### src/rtl/et_sng_pkg.sv
// Shared types and helpers for the early-termination stochastic number generator.
// Holds the FSM state encoding plus the bit-reversal and boundary-detect helpers.
package et_sng_pkg;

    typedef enum logic {
        IDLE = 1'b0,
        RUN  = 1'b1
    } state_t;

    // Reverse the low w bits of v; bits at or above w come back as zero.
    function automatic logic [31:0] bit_rev(input logic [31:0] v, input int unsigned w);
        logic [31:0] r;
        r = '0;
        for (int i = 0; i < 32; i++) begin
            if (i < int'(w)) begin
                r[int'(w) - 1 - i] = v[i];
            end
        end
        return r;
    endfunction

    // True when v+1 is a power of two (v = 0, 1, 3, 7, ...).
    function automatic logic is_pow2_m1(input logic [31:0] v);
        return ((v + 32'd1) & v) == 32'd0;
    endfunction

endpackage

### src/rtl/et_sng_rev_ctr.sv
// Beat counter for the SNG: exposes the bit-reversed low count, the power-of-two
// segment flag and the end-of-stream flag against the latched stream length.
module et_sng_rev_ctr
    import et_sng_pkg::*;
#(
    parameter int WIDTH = 8
) (
    input  logic             clk,
    input  logic             rst_n,
    input  logic             clear,
    input  logic             enable,
    input  logic [WIDTH:0]   len_q,
    output logic [WIDTH-1:0] rev_cnt,
    output logic             seg,
    output logic             last
);

    // One bit wider than the value so a full 2^WIDTH-beat stream ends without wrap.
    logic [WIDTH:0] ctr_reg;

    always_ff @(posedge clk) begin
        if (!rst_n || clear) begin
            ctr_reg <= '0;
        end else if (enable) begin
            ctr_reg <= ctr_reg + (WIDTH+1)'(1);
        end
    end

    generate
        for (genvar gi = 0; gi < WIDTH; gi++) begin : g_rev
            assign rev_cnt[gi] = ctr_reg[WIDTH-1-gi];
        end
    endgenerate

    assign seg  = is_pow2_m1(32'(ctr_reg));
    assign last = (ctr_reg == len_q);

endmodule

### src/rtl/et_sng.sv
// Early-termination stochastic number generator: turns an unsigned fraction Bx into a
// unipolar bitstream whose every power-of-two prefix encodes Bx at that precision.
module et_sng
    import et_sng_pkg::*;
#(
    parameter int WIDTH  = 8,
    parameter int PREC_W = $clog2(WIDTH+1)
) (
    input  logic              clk,
    input  logic              rst_n,
    input  logic              in_valid,
    output logic              in_ready,
    input  logic [WIDTH-1:0]  Bx,
    input  logic [PREC_W-1:0] prec,
    input  logic              stop,
    output logic              px_valid,
    input  logic              px_ready,
    output logic              px,
    output logic              px_seg,
    output logic              px_last
);

    state_t            state_reg;
    logic [WIDTH-1:0]  bx_q;
    logic [WIDTH:0]    len_q;

    logic [PREC_W-1:0] prec_c;
    logic [WIDTH:0]    len_next;
    logic [WIDTH-1:0]  rev_cnt;
    logic              seg;
    logic              last;
    logic              fire;
    logic              running;

    assign prec_c   = (int'(prec) > WIDTH) ? PREC_W'(WIDTH) : prec;
    assign len_next = ((WIDTH+1)'(1) << prec_c) - (WIDTH+1)'(1);

    assign running = (state_reg == RUN);
    assign fire    = running && px_ready;

    et_sng_rev_ctr #(
        .WIDTH (WIDTH)
    ) u_rev_ctr (
        .clk     (clk),
        .rst_n   (rst_n),
        .clear   (!running),
        .enable  (fire),
        .len_q   (len_q),
        .rev_cnt (rev_cnt),
        .seg     (seg),
        .last    (last)
    );

    always_ff @(posedge clk) begin
        if (!rst_n) begin
            state_reg <= IDLE;
            bx_q      <= '0;
            len_q     <= '0;
        end else begin
            case (state_reg)
                IDLE: begin
                    if (in_valid) begin
                        bx_q      <= Bx;
                        len_q     <= len_next;
                        state_reg <= RUN;
                    end
                end
                RUN: begin
                    // A beat handshaken alongside stop still counts as delivered.
                    if (stop || (fire && last)) begin
                        state_reg <= IDLE;
                    end
                end
                default: state_reg <= IDLE;
            endcase
        end
    end

    // All outputs decode registered state only, so px_ready never reaches px.
    assign in_ready = !running;
    assign px_valid = running;
    assign px       = running && (rev_cnt < bx_q);
    assign px_seg   = running && seg;
    assign px_last  = running && last;

endmodule

### config.mk
export PLATFORM = asap7
export DESIGN_NAME = et_sng
export DESIGN_NICKNAME = d
export VERILOG_FILES = /design/src/rtl/et_sng_pkg.sv /design/src/rtl/et_sng_rev_ctr.sv /design/src/rtl/et_sng.sv
export SDC_FILE = /design/constraint.sdc
export NUM_CORES = 1
export LEC_CHECK = 0
export ABC_AREA = 1
export BUFFER_PORTS_ARGS = -buffer_cell BUFx2_ASAP7_75t_R
export CORE_ASPECT_RATIO = 1.1
export CORE_MARGIN = 1.5
export CORE_UTILIZATION = 25
export CORNER = BC
export CTS_CLUSTER_DIAMETER = 20
export DETAILED_ROUTE_END_ITERATION = 6
export SLEW_MARGIN = 0
export SYNTH_ARGS = -nofsm -noshare
export SYNTH_HDL_FRONTEND = slang
export SYNTH_SLANG_ARGS = --single-unit
### constraint.sdc
# times in ps, capacitances in fF
create_clock -name clk -period 439 [get_ports clk]
set_input_delay 21.95 -clock clk [delete_from_list [all_inputs] [get_ports clk]]
set_output_delay 21.95 -clock clk [all_outputs]
set_load 2 [all_outputs]
Word-level counts from Yosys, hierarchy flattened
Cells that the tools add are included.
- flip-flop bits (word level): 27
- output and inout port bits: 5
- shifts and indexed selects: 1
- equality and inequality tests: 1
- add/subtract/negate cells: 3
- order comparisons: 2
- multiplexer cells: 4
- reduce and logical (&&, ||, !) cells: 11
- bitwise gates (word level): 2
- operators with widths (operator ; number):
    $and A32 B9 Y32 ; 1
    $logic_not A32 Y1 ; 1
    $add A9 B1 Y10 const B ; 1
    $add A9 B1 Y9 const B ; 1
    $eq A9 B9 Y1 ; 1
    $shl A1 B4 Y9 const A ; 1
    $sub A9 B2 Y9 const B ; 1
    $lt A8 B8 Y1 ; 1
    $logic_and A1 B1 Y1 ; 5
    $gt A4 B4 Y1 const B ; 1
    $mux W4 ; 1
    $logic_not A1 Y1 ; 2
    $logic_or A1 B1 Y1 ; 2
    $mux W1 ; 2
    $pmux W1 S2 ; 1
    $reduce_and A2 Y1 ; 1
    $not A1 Y1 ; 1

Depth between registers and ports, before layout
Gate-level depths: netlist of the first run.
- depth after elaboration: 5
- depth in mapped cells: 8
- mapped depth without buffers: 7

Modules after synthesis
Synthesis of the first run repeated with hierarchy kept, for this count alone.
- cells, all modules: 193
- area, all modules: 23.795 µm²
- by module, submodules not included (module ; cells each ; area an instance (µm²) ; times used ; sequential area each (µm²)):
    et_sng ; 112 ; 13.851 ; 1 ; 4.957
    et_sng_rev_ctr ; 81 ; 9.944 ; 1 ; 2.624

Worst setup path after synthesis of the first run
Ideal clock, no wire load.
- path kind: reg-to-reg
- start: reg state_reg (netlist: px_valid)
- end: reg u_rev_ctr.ctr_reg[8]
- buffers on the path: 1
- setup time: 15.4 ps
- clock period less this slack: 159.7 ps
- setup slack: 279.3 ps
- required time: 423.6 ps
- arrival time: 144.3 ps
- stages on the path, launching flop included: 7
- cell sequence: DFFHQNx1 BUFx6f NOR2x2 AND4x2 NAND3x1 AND2x2 NOR2x2
- word-level cells in the longest chain between the ends: 2
- ends and longest elaborated chain (element ; line ; RTL):
    from (decl) ; et_sng.sv:23 ; state_t state_reg;
    from (signal assigned) ; et_sng.sv:56 ; state_reg <= IDLE;
    from (signal assigned) ; et_sng.sv:65 ; state_reg <= RUN;
    from (signal assigned) ; et_sng.sv:71 ; state_reg <= IDLE;
    $logic_not A1 Y1 ; et_sng.sv:46 ; .clear (!running),
    $logic_or A1 B1 Y1 ; et_sng_rev_ctr.sv:22 ; if (!rst_n || clear) begin
    to (signal assigned) ; et_sng_rev_ctr.sv:25 ; ctr_reg <= ctr_reg + (WIDTH+1)'(1);
    to (decl) ; et_sng_rev_ctr.sv:19 ; logic [WIDTH:0] ctr_reg;
Several ways; a longest one is shown, not always the timed one.
A chain may end at the register's enable or synchronous reset.

Final worst setup path of the first run
- start: reg u_rev_ctr.ctr_reg[1]
- end: out px
- word-level cells in the longest chain between the ends: 2
- ends and longest elaborated chain (element ; line ; RTL):
    $lt A8 B8 Y1 ; et_sng.sv:82 ; assign px = running && (rev_cnt < bx_q);
    $logic_and A1 B1 Y1 ; et_sng.sv:82 ;
    to (decl) ; et_sng.sv:18 ; output logic px,
Every way passes these cells.

==> Implementation_results.wiki, run 1 <==
{| class="wikitable"
! Metric !! Value
|-
| Slowest cell on crit path || DFFHQNx1_ASAP7_75t_R
|-
| Crit Reg-Reg Endpoint || len_q[2]
|-
| Total global routing overflow || 0
|-
| Chain of cells forming the critical path || INVx1, NOR2x1, NOR3x1, AO21x1, AOI211x1, BUFx2
|-
| Overall global routing resource usage || 0.0320
|-
| Cell Area, Synth || 23.4 um^2
|-
| Initial Utilization || 0.255
|-
| Final Net Count || 232
|-
| Biggest cell delay along the critical path || 68 ps
|-
| Uppermost layer routed || M5
|-
| RSZ-0062 raised after global routing || false
|-
| Number of H-tree levels || 1
|-
| Largest cells by area after synthesis || DFFHQNx1_ASAP7_75t_R (32%), NAND2x1_ASAP7_75t_R (8.6%), NOR2x1_ASAP7_75t_R (7.8%)
|-
| Footprint of the multi-input gates || 13.4 um^2
|-
| Critical path fanouts, max || 7
|-
| Global-route wire length before repair || 681 um
|-
| Number of DRC markers in iteration 0 || 29
|-
| Total length of routed M4 wires || 14 um
|-
| TritonCTS clock tree || done
|-
| Startpoint of the worst register-to-register path || px_valid
|-
| M3 wire len || 200 um
|-
| Required @ worst endpoint || 417 ps
|-
| Post-synthesis sequential area ratio || 0.324
|-
| HP Class || primary input to flip-flop
|-
| Number of rows in the core area || 37
|-
| Number of buffers and inverters on the critical path || 2
|-
| Result of the run || finished clean
|-
| Nature of the critical path startpoint || flip-flop
|-
| Sum of routed wire segments on M2 || 181 um
|-
| Number of buffers added by the clock tree synthesis step || 3
|-
| Setup violations, final || 0
|-
| Aggregate routed wire length || 415 um
|-
| Instance count of the mapped netlist || 193
|-
| Sort of element at the end of the critical path || output pin
|-
| Wirelength per Cell || 1.44 um
|-
| Flip-flop count of the largest register after layout || 9
|-
| Number of flip-flops and latches in the synthesized netlist || 26
|-
| Average size of a mapped cell || 0.121 um^2
|-
| Sequential cell area || 7.58 um^2
|-
| Port buffer count || 21
|-
| Slack of the worst reg-to-reg path || 238 ps
|-
| Number of warnings printed during yosys synthesis || 1
|-
| Dominant register cell in the synthesized netlist || DFFHQNx1_ASAP7_75t_R
|-
| CORE AREA || 91.7 um^2
|-
| Final hold vios || 0
|-
| Leakage || 15.6 nW
|-
| Area share of the largest cell type after synthesis || 0.324
|-
| Distinct cell type count of the synthesized netlist || 32
|-
| Clk buf depth || 2
|-
| Ports placed on the boundary || 22
|-
| Worst voltage drop across the vdd grid || 1.42 mV
|-
| Die outline area || 161 um^2
|-
| Final-layout worst hold slack || 2.96 ps
|-
| Post-route clock period utilization || 0.512
|-
| Setup Crit Path Kind || flip-flop to output pin
|-
| Clock Sink Count || 26
|-
| Cell at the root of the clock tree || BUFx2_ASAP7_75t_R
|-
| Fraction of final layout cells sized beyond drive strength 1 || 0.369
|-
| Setup_tns || 0 ps
|-
| Worst path arrival time || 203 ps
|-
| PostCTS Resize Cnt || 0
|-
| Top cell types by occurrence after synthesis || INVx1_ASAP7_75t_R (27), DFFHQNx1_ASAP7_75t_R (26), NAND2x1_ASAP7_75t_R (23)
|-
| Final Worst Setup Slack || 214 ps
|-
| Synthesis-to-layout area growth || 14.3%
|-
| Most numerous cell in the Yosys netlist || INVx1_ASAP7_75t_R
|-
| Number of vias per cell || 5.22
|-
| GPL Wtd Cong || 0.516
|-
| Post-Place Worst Slack || 234 ps
|-
| Hold Path Origin || Bx[3]
|-
| Maximum number of pins on one net before global-route repair || 20
|-
| Post-synthesis cell type with the largest combined area || DFFHQNx1_ASAP7_75t_R
|-
| DRC viols || 0
|-
| Final min period || 225 ps
|-
| Via count of the first global-routing pass || 1498
|-
| Total power consumption of the routed design || 0.186 mW
|-
| Register-to-Register Path Depth || 6
|-
| Worst Clk Skew || 5.77 ps
|-
| Number of filler instances in the final layout || 454
|-
| Half-perimeter wire length of the detailed placement result || 337 um
|-
| Clock edge transition at the registers on the reported setup and hold paths || 39 ps
|-
| Max-cap violation count || 0
|-
| Remaining antenna violation count || 0
|-
| Die height || 13.2 um
|-
| Synth Net Count || 210
|-
| Remaining max-slew budget at the tightest pin || 0.772
|-
| Clock Latency Late Sink || 41 ps
|-
| Hold worst-path end || bx_q[3]
|-
| Via count || 1504
|-
| Transition time at the pin with the least slew margin || 73.0 ps
|-
| Ratio of total power to cell area || 6940 mW/mm^2
|-
| Die W || 12.2 um
|-
| Hold path depth || 3
|-
| First-pass DRT Iterations || 2
|-
| Post-synth ARST share || 0
|-
| Kind of cell with the highest combined delay on the critical path || flip-flops
|-
| Achievable clock frequency || 4450 MHz
|-
| Antenna fix cells || 0
|-
| Number of pins with negative max-slew slack in the final report || 0
|-
| Fraction of the core area covered by cells at the end of the flow || 0.292
|}
## stage by stage
step | cell area [um^2] | cells
after floorplan | 23.4 | 193
final | 26.8 | 288
after global routing | 26.8 | 288
after global placement | 26.0 | 278
after detailed placement | 26.0 | 278
after CTS | 26.5 | 284
## per-layer routing
metal	GRT usage	up-vias
M7	0	-
M6	0	0
M5	0.0167	0
M4	0.00843	15
M3	0.0612	38
M2	0.0696	796
M1	-	655
## report_power, final
part / switching (mW) / internal, mW
clock: 0.0299 / 0.0108
sequential: 0.00493 / 0.0952
combinational: 0.0222 / 0.0227
## area by class of cell
| type | count | share of cell area |
|---|---|---|
| clock buffers | 3 | 0.00817 |
| inverters | 30 | 0.0517 |
| clock inverters | 1 | 0.00272 |
| well taps | 74 | 0.0806 |
| flip-flops and latches | 26 | 0.283 |
| multi-input cells | 127 | 0.500 |
| repair buffers | 27 | 0.0735 |
## cells in the final DEF (no fill, tap or decap), types with 6 or more instances in the layout
master and count:
AND3x1_ASAP7_75t_R 6, AND2x2_ASAP7_75t_R 6, NOR2x1_ASAP7_75t_R 21, XOR2x2_ASAP7_75t_R 8, AO21x1_ASAP7_75t_R 15, OA21x2_ASAP7_75t_R 14, DFFHQNx1_ASAP7_75t_R 26, INVx1_ASAP7_75t_R 27
NAND2x1_ASAP7_75t_R 23, BUFx2_ASAP7_75t_R 30
## worst reg2reg max path: cells and delay by family, from the launching register on
kind,cells,stage delay (ps)
AO/OA/AOI/OAI,2,33
AND/OR/NAND/NOR,2,68
flip-flops,1,70
buffers and inverters,2,36
## logic make-up after synthesis
kind of cell,synth area share
simple gates,0.301
compound gates,0.194
buf+inv,0.105
flops,0.324
xor+xnor,0.0548
fa+ha+maj,0.0224
## how the worst max path moves through the flow
stage                    startpoint                   end  slack [ps]  cells after the start
2_1_floorplan              px_valid  u_rev_ctr.ctr_reg[8]         279                      6
3_3_place_gp               px_valid              len_q[2]         237                      6
3_5_place_dp               px_valid              len_q[2]         234                      6
4_1_cts        u_rev_ctr.ctr_reg[1]                    px         213                      6
5_1_grt        u_rev_ctr.ctr_reg[1]                    px         205                      6
6_report       u_rev_ctr.ctr_reg[1]                    px         214                      6
## what timing repair did
action / CTS / global route
setup buffers: 0 / 0
endpoints found under the hold margin: 2 / 4
hold buffers: 2 / 4
No activity file was read; power rests on OpenSTA's default activity.
==> run 2, diff against run 1 <==
clock period = 192 ps   (was 439 ps; I/O delays follow)
==> run 2 against run 1 <==
Compared with the run above:
- via count rose by 9.5%
- largest power group unchanged
- non-clock buffer count rose by 35
- highest routed layer unchanged
- sequential share of layout area fell by 2.8 points
- the run now ends with negative setup slack unresolved
- core utilization rose by 3.5 points
==> Implementation_results.wiki, run 2 (synthesized netlist as in run 1, its figures left out) <==
{| class="wikitable"
! Metric !! Value
|-
| Die W || 12.2 um (unchanged)
|-
| Clock Sink Count || 26 (unchanged)
|-
| Final Net Count || 267 (+15%)
|-
| CORE AREA || 91.7 um^2 (unchanged)
|-
| Sequential group share of total power || 0.523 (-0.016)
|-
| Fraction of power spent switching nets || 0.303 (-0.00452)
|-
| Number of rows in the core area || 37 (unchanged)
|-
| Number of H-tree levels || 1 (unchanged)
|-
| Die height || 13.2 um (unchanged)
|-
| Antenna fix cells || 0 (unchanged)
|-
| Global-route wire length before repair || 700 um (+2.8%)
|-
| Setup Crit Path Kind || flip-flop to output pin
|-
| Combinational share of power || 0.267 (+0.025)
|-
| Port buffer count || 21 (unchanged)
|-
| Max-cap violation count || 0 (unchanged)
|-
| Number of DRC markers in iteration 0 || 23 (-21%)
|-
| Post-Place Worst Slack || 24.0 ps (-210 ps)
|-
| Via count || 1647 (+9.5%)
|-
| Clk buf depth || 2 (unchanged)
|-
| Synthesis-to-layout area growth || 28.1%
|-
| Initial Utilization || 0.255 (unchanged)
|-
| Commonest cells after routing, fill and taps aside || BUFx2_ASAP7_75t_R (45), INVx1_ASAP7_75t_R (26), NAND2x1_ASAP7_75t_R (22)
|-
| Setup violations, final || 2 (+2)
|-
| Required @ worst endpoint || 182 ps (-235 ps)
|-
| Fraction of the core area covered by cells at the end of the flow || 0.327 (+0.0353)
|-
| Leakage || 19.6 nW (+26%)
|-
| Clock Latency Late Sink || 39 ps (about the same)
|-
| Die outline area || 161 um^2 (unchanged)
|-
| Overall global routing resource usage || 0.0331 (+0.00114)
|-
| Fraction of final layout cells sized beyond drive strength 1 || 0.494 (+0.125)
|-
| Net Switching || 0.132 mW (+130%)
|-
| Biggest cell delay along the critical path || 50 ps (-18 ps)
|-
| P_int || 0.304 mW (+140%)
|-
| Clk pwr share || 0.209 (-0.010)
|-
| Number of pins with negative max-slew slack in the final report || 0 (unchanged)
|-
| Number of buffers added by the clock tree synthesis step || 3 (unchanged)
|-
| Clock edge transition at the registers on the reported setup and hold paths || 35 ps (-3 ps)
|-
| Sort of element at the end of the critical path || output pin
|-
| Worst Clk Skew || 4.62 ps (-1.15 ps)
|-
| Setup_tns || -4.36 ps (-4.36 ps)
|-
| Final min period || 195 ps
|-
| Remaining max-slew budget at the tightest pin || 0.820 (+0.0485)
|-
| HP Class || primary input to flip-flop
|-
| Worst voltage drop across the vdd grid || 3.84 mV (+170%)
|-
| Nature of the critical path startpoint || flip-flop
|-
| TritonCTS clock tree || done
|-
| RSZ-0062 raised after global routing || true
|-
| Final Worst Setup Slack || -2.93 ps (-217 ps)
|-
| Chain of cells forming the critical path || BUFx3, XOR2x2, NOR2x1, NAND2x1, NAND2x1, AOI211x1, BUFx3
|-
| Ratio of total power to cell area || 14500 mW/mm^2 (+110%)
|-
| Number of vias per cell || 5.10 (-2.4%)
|-
| Ports placed on the boundary || 22 (unchanged)
|-
| Critical path fanouts, max || 3 (-4)
|-
| Achievable clock frequency || 5130 MHz
|-
| Remaining antenna violation count || 0 (unchanged)
|-
| Half-perimeter wire length of the detailed placement result || 329 um (-2.4%)
|-
| Commonest non-fill, non-tap cell in the layout || BUFx2_ASAP7_75t_R
|-
| Total global routing overflow || 0 (unchanged)
|-
| Final hold vios || 0 (unchanged)
|-
| Total power consumption of the routed design || 0.436 mW (+130%)
|-
| Cell at the root of the clock tree || BUFx2_ASAP7_75t_R
|-
| Slowest cell on crit path || DFFHQNx1_ASAP7_75t_R
|-
| DRC viols || 0 (unchanged)
|-
| Worst path arrival time || 185 ps (-18 ps)
|-
| Wirelength per Cell || 1.30 um (-10%)
|-
| Post-route clock period utilization || 1.02
|-
| GPL Wtd Cong || 0.523 (+1.5%)
|-
| Aggregate routed wire length || 419 um (+0.96%)
|-
| Via count of the first global-routing pass || 1570 (+4.8%)
|-
| Maximum number of pins on one net before global-route repair || 19 (-5.0%)
|-
| Transition time at the pin with the least slew margin || 57.5 ps (-15.5 ps)
|-
| First-pass DRT Iterations || 2 (unchanged)
|-
| Result of the run || finished, violations left
|-
| Violated checks || negative setup slack
|-
| Flip-flop count of the largest register after layout || 9 (unchanged)
|}
run 2: layer usage:
| layer | track usage | part of all wire | wire length [um] |
|---|---|---|---|
| M2 | 0.0767 | 0.43 | 179 |
| M3 | 0.0614 | 0.47 | 195 |
| M4 | 0.00719 | 0.057 | 24 |
| M5 | 0.0162 | 0.048 | 20 |
| M6 | 0 | 0 | 0 |
| M7 | 0 | 0 | 0 |
run 2: path summary, 6_finish.rpt:
check	startpoint	endpoint	slack [ps]	depth (start not counted)
max	u_rev_ctr.ctr_reg[5]	px	-3	7
min	in_valid	px_valid	3	5
max reg2reg	u_rev_ctr.ctr_reg[0]	u_rev_ctr.ctr_reg[8]	13	7
min reg2reg	bx_q[0]	bx_q[0]	48	2
run 2: worst max-delay path, delay by kind of cell (launching register included):
kind	cells	cell delay [ps]
buffers and inverters	2	36
and+or+nand+nor	3	26
DFF	1	50
xor gates and xnor gates	1	23
AOI/OAI and AO/OA	1	11
run 2: per-stage QoR:
| step | instances | hold WS [ps] | area, um^2 |
|---|---|---|---|
| global route | 323 | 1.20 | 30.0 |
| detailed placement | 281 | 30.5 | 26.3 |
| CTS | 319 | 0.0486 | 29.4 |
| floorplan | 193 | 13.2 | 23.4 |
| global placement | 281 | 30.4 | 26.3 |
| finish | 323 | 3.26 | 30.0 |
run 2: power by group through the flow:
stage               Sequential, mW  Clock (mW)  Combinational [mW]
floorplan                    0.233           0              0.0880
global placement             0.236           0               0.103
detailed placement           0.236           0               0.104
CTS                          0.229      0.0944               0.116
global route                 0.229      0.0995               0.123
finish                       0.228      0.0914               0.117
run 2: repair_timing:
item / 4_1_cts / 5_1_grt
endpoints found under the hold margin: 14 / 1
pin swaps: 5 / 4
setup buffers: 12 / 3
resized for setup: 9 / 4
setup endpoints to repair: 3 / 3
hold buffers: 22 / 1
run 2: layout make-up:
| class | count | area [um^2] |
|---|---|---|
| Tap cell | 74 | 2.16 |
| Clock buffer | 3 | 0.219 |
| Sequential cell | 26 | 7.67 |
| Multi-Input combinational cell | 127 | 13.5 |
| Timing Repair Buffer | 62 | 4.99 |
| Clock inverter | 1 | 0.0729 |
| Inverter | 30 | 1.40 |
| Fill cell | 465 | 61.7 |
